$ cat config.mk
export PLATFORM = ihp-sg13g2
export DESIGN_NAME = pmem_arbiter
export DESIGN_NICKNAME = d
export VERILOG_FILES = /design/src/rtl/pmem_arbiter.sv
export SDC_FILE = /design/constraint.sdc
export NUM_CORES = 1
export LEC_CHECK = 0
export BUFFER_PORTS_ARGS = -buffer_cell sg13g2_buf_2
export CORE_AREA = 18 18 450 453
export CTS_BUF_LIST = sg13g2_buf_4 sg13g2_buf_8 sg13g2_buf_16
export CTS_CLUSTER_SIZE = 4
export DETAILED_ROUTE_END_ITERATION = 7
export DIE_AREA = 0 0 468 471
export GPL_ROUTABILITY_DRIVEN = 0
export PLACE_DENSITY = 0.33
export SYNTH_ARGS = -nofsm -noshare
export SYNTH_HDL_FRONTEND = slang
export SYNTH_SLANG_ARGS = --single-unit
$ cat constraint.sdc
create_clock -name clk -period 0.9 [get_ports clk]
set_input_delay 0.18 -clock clk [delete_from_list [all_inputs] [get_ports clk]]
set_output_delay 0.18 -clock clk [all_outputs]
set_load 0.05 [all_outputs]
$ cat src/rtl/pmem_arbiter.sv
// Two-requester arbiter serializing I-cache and D-cache line transactions onto one pmem port.
// Build option PMEM_ARB_RR_EN selects round-robin tie-breaking; default is fixed D-over-I priority.
module pmem_arbiter #(
   parameter int ADDR_W = 32,
   parameter int LINE_W = 256
) (
   input  logic              clk,
   input  logic              rst,
   input  logic [ADDR_W-1:0] i_pmem_address,
   input  logic              i_pmem_read,
   output logic [LINE_W-1:0] i_pmem_rdata,
   output logic              i_pmem_resp,
   input  logic [ADDR_W-1:0] d_pmem_address,
   input  logic              d_pmem_read,
   input  logic              d_pmem_write,
   input  logic [LINE_W-1:0] d_pmem_wdata,
   output logic [LINE_W-1:0] d_pmem_rdata,
   output logic              d_pmem_resp,
   output logic [ADDR_W-1:0] pmem_address,
   output logic              pmem_read,
   output logic              pmem_write,
   output logic [LINE_W-1:0] pmem_wdata,
   input  logic [LINE_W-1:0] pmem_rdata,
   input  logic              pmem_resp
);

   typedef enum logic [1:0] {IDLE, GNT_I, GNT_D, RELEASE} state_e;

   state_e state_q, state_d;
   logic   i_req, d_req, pick_d;

   assign i_req = i_pmem_read;
   assign d_req = d_pmem_read | d_pmem_write;

`ifdef PMEM_ARB_RR_EN
   // prio_d_q = 1 favours D on a tie; flips toward the other side after each completed grant.
   logic prio_d_q, prio_d_d;

   assign pick_d = d_req & (~i_req | prio_d_q);

   always_comb begin
      prio_d_d = prio_d_q;
      if (pmem_resp && state_q == GNT_D) prio_d_d = 1'b0;
      if (pmem_resp && state_q == GNT_I) prio_d_d = 1'b1;
   end

   always_ff @(posedge clk or negedge rst) begin
      if (!rst) prio_d_q <= 1'b1;
      else      prio_d_q <= prio_d_d;
   end
`else
   assign pick_d = d_req;
`endif

   always_comb begin
      state_d = state_q;
      unique case (state_q)
         IDLE: begin
            if (pick_d)     state_d = GNT_D;
            else if (i_req) state_d = GNT_I;
         end
         GNT_I:   if (pmem_resp) state_d = RELEASE;
         GNT_D:   if (pmem_resp) state_d = RELEASE;
         RELEASE: state_d = IDLE;
         default: state_d = IDLE;
      endcase
   end

   always_ff @(posedge clk or negedge rst) begin
      if (!rst) state_q <= IDLE;
      else      state_q <= state_d;
   end

   // Strobes follow the requester's live level while granted, so a premature drop is forwarded as-is.
   always_comb begin
      pmem_address = '0;
      pmem_read    = 1'b0;
      pmem_write   = 1'b0;
      i_pmem_resp  = 1'b0;
      d_pmem_resp  = 1'b0;
      unique case (state_q)
         GNT_I: begin
            pmem_address = i_pmem_address;
            pmem_read    = i_pmem_read;
            i_pmem_resp  = pmem_resp;
         end
         GNT_D: begin
            pmem_address = d_pmem_address;
            pmem_write   = d_pmem_write;
            pmem_read    = d_pmem_read & ~d_pmem_write;
            d_pmem_resp  = pmem_resp;
         end
         default: ;
      endcase
   end

   assign i_pmem_rdata = pmem_rdata;
   assign d_pmem_rdata = pmem_rdata;
   assign pmem_wdata   = d_pmem_wdata;

   a_resp_excl: assert property (@(posedge clk) disable iff (!rst) !(i_pmem_resp && d_pmem_resp));

endmodule
* Word-level counts from Yosys, hierarchy flattened
Cells that the tools add are included.
** Cells by class
- Equal/unequal tests :: 5
- Mux-type cells :: 9
- Bitwise gates (word level) :: 3
- Reductions and logical operators :: 3
** Operators by type and width (count)
- case mux 32 bit (2 select lines) :: 1
- 2-to-1 mux 2 bit :: 3
- case mux 2 bit (3 select lines) :: 1
- == test 2 bit (second input constant) :: 2
- 2-to-1 mux 1 bit :: 3
- != test 3 bit (second input constant) :: 1
- == test 2 x 1 -> 1 bit (second input constant) :: 1
- logical NOT 2 bit :: 1
- != test 2 x 1 -> 1 bit (second input constant) :: 1
- case mux 1 bit (2 select lines) :: 1
- AND reduction 2 bit :: 1
- OR reduction 2 bit :: 1
- AND 1 bit :: 1
- NOT 1 bit :: 1
- bitwise OR 1 bit :: 1
** Word-level totals
- Register bits after elaboration :: 2
- Bits of input ports :: 582
- Output and inout port bits :: 804
- Word-level logic and storage cells :: 21

* Longest topological paths before layout
Gate-level depths: netlist of run 1.
- Word-level depth :: 4
- Mapped depth :: 5
- Depth with buffers taken out :: 3

* Least setup slack after synthesis of run 1
OpenSTA, ideal clock, no wires.
- Kind :: reg-to-output
- From :: register state_q[0]
- To :: output port pmem_address[10]
- Arrival time :: 0.741 ns
- Required time :: 0.720 ns
- Setup slack :: -0.021 ns
- Cell stages (with the launch flop) :: 6
- Path buffers :: 2
- Path through :: dfrbpq_1 -> nor2b_2 -> buf_8 -> buf_16 -> a22oi_1 -> inv_1
** Between the ends
- Word-level cells in the longest chain between the ends :: 2
- Elaborated cells between the ends (all ways) :: 3
- Classes of those cells :: eq/ne: 2; mux: 1
** Ends and longest elaborated chain
- from (decl) :: RTL line 29 : state_e state_q, state_d;
- from (signal assigned) :: RTL line 71 : else state_q <= state_d;
- == test 2 bit or == test 2 x 1 -> 1 bit (tied branches) :: RTL line 81 : unique case (state_q)
- case mux 32 bit (2 select lines) (*) :: RTL line 81
- to (decl) :: RTL line 19 : output logic [ADDR_W-1:0] pmem_address,
Every way passes the cells marked *; elsewhere a longest branch is shown, timed or not.

* Final worst setup path of run 1
- From :: register state_q[1]
- To :: output port pmem_address[30]
Same word-level chain as after synthesis.

==> results.cfg, run 1 <==
[worst_setup_path]
max_stage_delay_ps = 230
critPathCapture = pmem_address[30]
start_kind = flop
slowest_stage = a22oi_1
worstPathRequired_ps = 720
cp_cell_sequence = buf_4, nor2b_2, buf_4, a22oi_1, inv_2, buf_16
rrSetupSlack_ps = 80
crit_type = flop to output port
crit_path_end_kind = output port
cpMostUsedCell = buf_4
cp_max_fo = 8
r2r-start = state_q[1]
cp-startpoint = state_q[1]
r2r_end = state_q[1]
worstRegToRegCells = 7
crit_arrival_ps = 970

[placement]
port_buffers = 105
dp_hpwl_um = 157000

[grt]
grt_max_degree = 9
grt_pass1_vias = 2623
overflow = 0
globalRouteTotalUtil = 0.0911
grt_pass1_wl_um = 170000
antenna_found_initial = 1

[sta]
fmax_mhz = 868
setup_ws_ps = -252
grt_setup_unrepaired = yes
drv_slew = 0
worst_pin_slew_ps = 263
setup_viol = 36
drv_fanout = 0
hold_violations = 0
finalCriticalPeriod_ps = 1150
max_slew_margin = 0.895
finalClockSkew_ps = 0.0539
tns_ps = -6780
fin_crit_sh = 1.28

[logic_synthesis]
synth_top_area_frac = 0.845
synth_cells = 858
synth_area_per_cell_um2 = 7.69
syn_area_um2 = 6600
syn-num-nets = 1440
ys_ff_latch = 2
synth_area_leaders = buf_1 85%, a22oi_1 5.6%, inv_1 2.8%
yosysTopAreaCell = buf_1
ys_seq_area_frac = 0.0149
ys_types = 15
ys_warn_count = 1

[final_layout]
area_growth_pct = -50.0
largest_reg_flops = 2
top_regs = state_q: 2 flops
nets = 806
layout-drive-gt1-share = 0.748
final_common_cell = buf_2
regMostFlops = state_q
fin_util = 0.0177
final_cell_mix = 75 x buf_2, 34 x a22oi_1, 31 x inv_2
antenna_cells = 0

[power]
seq_power_share = 0.032
total_power_mw = 6.53
comb_power_share = 0.879
p_sw_mw = 2.83
leakage_nw = 11400
p_int_mw = 3.70
power_density_nw_per_um2 = 1980
p_clk_frac = 0.088
ir_drop_uv = 29200
switching_share = 0.433

[floorplan]
die-area_um2 = 220000
pin_count = 1386
fp.dieH_um = 471
rows = 114
die_w_um = 468
n_tap_cell = 0
core-area_um2 = 186000
floorplan.initialDensity = 0.0355

[clocking]
clkSlewWorstSetupHoldPaths_ps = 20
clkLatencyLatePin_ps = 120
cts_inserted_buffers = 3
clk_root_buffer_cell = buf_16
clk_path_buf_depth = 2
clock_sinks = 2
cts_htree_levels = 1
cts_tree = built

[job]
drv_cap = 0

[status]
outcome = finished with violations
violations = negative setup slack

[drt]
viasPerCell = 12.1
routedWlPerCell_um = 726
routed_wirelength_um = 161000
drc = 0
wirelength_metal2_um = 78600
metal4_length_um = 7110
wl_metal3_um = 73600
postRouteAntennaNets = 0
drtPass1Iterations = 6
dr_total_vias = 2685
drtIter0Drc = 319

[hold_path]
worstHoldPathType = input port to asynchronous set/reset pin
## logic make-up after synthesis
group,Yosys count,synth area share
buffers and inverters,810,0.912
AND/OR/NAND/NOR,11,0.0160
flip-flops,2,0.0149
AO/OA/AOI/OAI,35,0.0573
## worst min path at each step
stage,startpoint,end,slack (ps),cells past startpoint
after floorplan,rst,state_q[0],280,0
after global placement,rst,state_q[1],360,1
after detailed placement,rst,state_q[1],360,1
after CTS,rst,state_q[0],230,1
after global routing,rst,state_q[1],220,1
final,rst,state_q[0],240,1
## layer usage
layer,share of wire,track usage
Metal5,0.011,0.00376
Metal4,0.044,0.0163
Metal3,0.46,0.150
Metal2,0.49,0.200
## layout make-up
| type | count | area [um^2] |
|---|---|---|
| multi-input combinational | 46 | 488 |
| sequential | 2 | 102 |
| fill | 14700 | 183000 |
| clock buffer | 3 | 136 |
| inverter | 34 | 241 |
| timing repair buffer | 137 | 2330 |
## metrics by stage
stage          instances  worst slack, ps  instance area [um^2]  hold WS (ps)
6_report             222             -252                  3290           240
5_1_grt              222             -311                  3290           224
2_1_floorplan        858             5.87                  6650           277
3_3_place_gp         206             -197                  2670           360
4_1_cts              222             -254                  3250           226
3_5_place_dp         206             -229                  2670           360
## synthesized netlist by cell type, drive strengths merged
master  instances
buf           776
a22oi          34
inv            34
nor2b           3
and2            2
dfrbpq          2
nor2            2
a21oi           1
and3            1
nand2           1
nand2b          1
or2             1
## power groups by stage
stage / registers [mW] / logic [mW] / clock network, mW
floorplan: 0.214 / 6.03 / 0
global placement: 0.207 / 4.84 / 0
detailed placement: 0.209 / 4.84 / 0
CTS: 0.214 / 5.67 / 0.565
global route: 0.215 / 5.96 / 0.576
finish: 0.212 / 5.75 / 0.577
## timing repair
action | CTS | global route
gates resized for setup | 53 | 6
setup buffers | 14 | 1
hold buffers | 0 | 0
setup endpoints to repair | 36 | 37
gates cloned | 0 | 0
pin swaps | 33 | 3
## critical path: cells and delay by family (launching register included)
kind,cells,cell delay [ps]
buf+inv,4,390
simple gates,1,40
flops,1,180
compound gates,1,230
No activity file was read; power rests on OpenSTA's default activity.
==> inputs of run 2 (changes only) <==
--- a/config.mk
+++ b/config.mk
@@ -12,6 +12,7 @@
 export DETAILED_ROUTE_END_ITERATION = 7
 export DIE_AREA = 0 0 468 471
 export GPL_ROUTABILITY_DRIVEN = 0
+export GPL_TIMING_DRIVEN = 0
 export PLACE_DENSITY = 0.33
 export SYNTH_ARGS = -nofsm -noshare
 export SYNTH_HDL_FRONTEND = slang
==> run 2 against run 1 <==
Clock power hardly changed. Utilization is 6.8 points higher. Fmax is 0.44% lower. Global-route usage is 0.51 points higher. Clock-buffer cell count stayed put. The flow still finishes with violations (negative setup slack). Sequential share of layout area is 2.4 points lower. Flip-flop and latch count stayed put. Largest cell class unchanged. Register-to-register slack better by 190 ps. Non-clock buffer count is 1529 higher. Die area stayed put. Clock skew hardly changed. Critical endpoint is now pmem_read. Critical path depth is 1 higher.
==> results.cfg, run 2 (synthesized netlist as in run 1, its figures left out) <==
[drt]
routed_wirelength_um = 172000
dr_total_vias = 8468
drtPass1Iterations = 4
drc = 0
viasPerCell = 4.71
postRouteAntennaNets = 0
drtIter0Drc = 514
routedWlPerCell_um = 95.6

[clocking]
cts_inserted_buffers = 3
clkLatencyLatePin_ps = 120
clkSlewWorstSetupHoldPaths_ps = 20
clk_root_buffer_cell = buf_16
cts_tree = built
cts_htree_levels = 1
clock_sinks = 2
clk_path_buf_depth = 2

[power]
p_sw_mw = 7.42
ir_drop_uv = 15400
comb_power_share = 0.937
switching_share = 0.591
p_int_mw = 5.12
p_clk_frac = 0.046
leakage_nw = 10700
seq_power_share = 0.017
power_density_nw_per_um2 = 783

[grt]
globalRouteTotalUtil = 0.0962
grt_pass1_wl_um = 192000
grt_pass1_vias = 8573
grt_max_degree = 9
overflow = 0
antenna_found_initial = 58

[sta]
setup_ws_ps = -257
fin_crit_sh = 1.29
tns_ps = -6940
hold_violations = 0
setup_viol = 35
finalCriticalPeriod_ps = 1160
grt_setup_unrepaired = yes
drv_fanout = 0
drv_slew = 0
hold_ws_ps = 239
max_slew_margin = 0.906
worst_pin_slew_ps = 237
finalClockSkew_ps = 0.0438
fmax_mhz = 864

[floorplan]
pin_count = 1386
rows = 114
floorplan.initialDensity = 0.0355
fp.dieH_um = 471
n_tap_cell = 0
die_w_um = 468
core-area_um2 = 186000
die-area_um2 = 220000

[worst_setup_path]
start_kind = flop
worstPathRequired_ps = 720
cp_max_fo = 4
crit_arrival_ps = 980
crit_type = flop to output port
crit_path_end_kind = output port
worstRegToRegCells = 4

[final_layout]
nFillCells = 14500
fin_util = 0.0861
nets = 2335
layout-drive-gt1-share = 0.532
regMostFlops = state_q
final_common_cell = buf_2
final_cell_mix = 839 x buf_2, 772 x buf_1, 40 x buf_8
largest_reg_flops = 2
top_regs = state_q: 2 flops
area_growth_pct = 143

[placement]
port_buffers = 873
dp_hpwl_um = 168000

[hold_path]
worstHoldPathType = input port to asynchronous set/reset pin

[job]
drv_cap = 0

[status]
outcome = finished with violations
violations = negative setup slack
[run 2: power by group through the flow]
stage / Sequential (mW) / Clock (mW) / Combinational [mW]
2_1_floorplan: 0.214 / 0 / 6.03
3_3_place_gp: 0.223 / 0 / 9.76
3_5_place_dp: 0.223 / 0 / 9.81
4_1_cts: 0.212 / 0.566 / 11.6
5_1_grt: 0.219 / 0.576 / 12.3
6_report: 0.214 / 0.575 / 11.8
[run 2: repair_timing]
action | 4_1_cts | 5_1_grt
setup buffers | 6 | 9
setup endpoints to repair | 35 | 36
hold buffers | 0 | 0
pin swaps | 29 | 25
gates resized for setup | 100 | 22
[run 2: final cells by class]
type / instances / area [um^2] / share of cell area
sequential: 2 / 102 / 0.00634
multi-input combinational: 46 / 484 / 0.0303
clock buffer: 3 / 136 / 0.00850
buffer: 774 / 5780 / 0.361
inverter: 34 / 240 / 0.0150
timing repair buffer: 892 / 9030 / 0.564
antenna: 45 / 245 / 0.0153
[run 2: critical path, stage by stage (launching register included)]
cell and delay [ps]:
dfrbpq_2 190, nor2b_2 110, buf_8 100, buf_1 90, buf_8 80, a22oi_1 100
inv_1 80, buf_8 110
[run 2: per-stage QoR]
step / area, um^2 / std cells / worst slack, ps / power, mW
final: 16000 / 1796 / -257 / 12.5
after global routing: 15800 / 1761 / -333 / 13.1
after global placement: 14600 / 1731 / -245 / 9.98
after detailed placement: 14600 / 1737 / -513 / 10.0
after CTS: 15600 / 1745 / -295 / 12.4
after floorplan: 6650 / 858 / 5.87 / 6.25
[run 2: path summary, 6_finish.rpt]
kind | start | endpoint | slack, ps
setup / recovery | state_q[0] | pmem_read | -260
hold / removal | rst | state_q[1] | 240
setup reg to reg | state_q[1] | state_q[1] | 270
hold reg to reg | state_q[1] | state_q[0] | 370
max in group asynchronous | rst | state_q[0] | 640
min in group clk | i_pmem_read | state_q[0] | 250
[run 2: layer usage]
metal	wire length, um	global-route usage
Metal5	1920	0.00295
Metal2	87600	0.224
Metal4	5160	0.00680
Metal3	77000	0.158
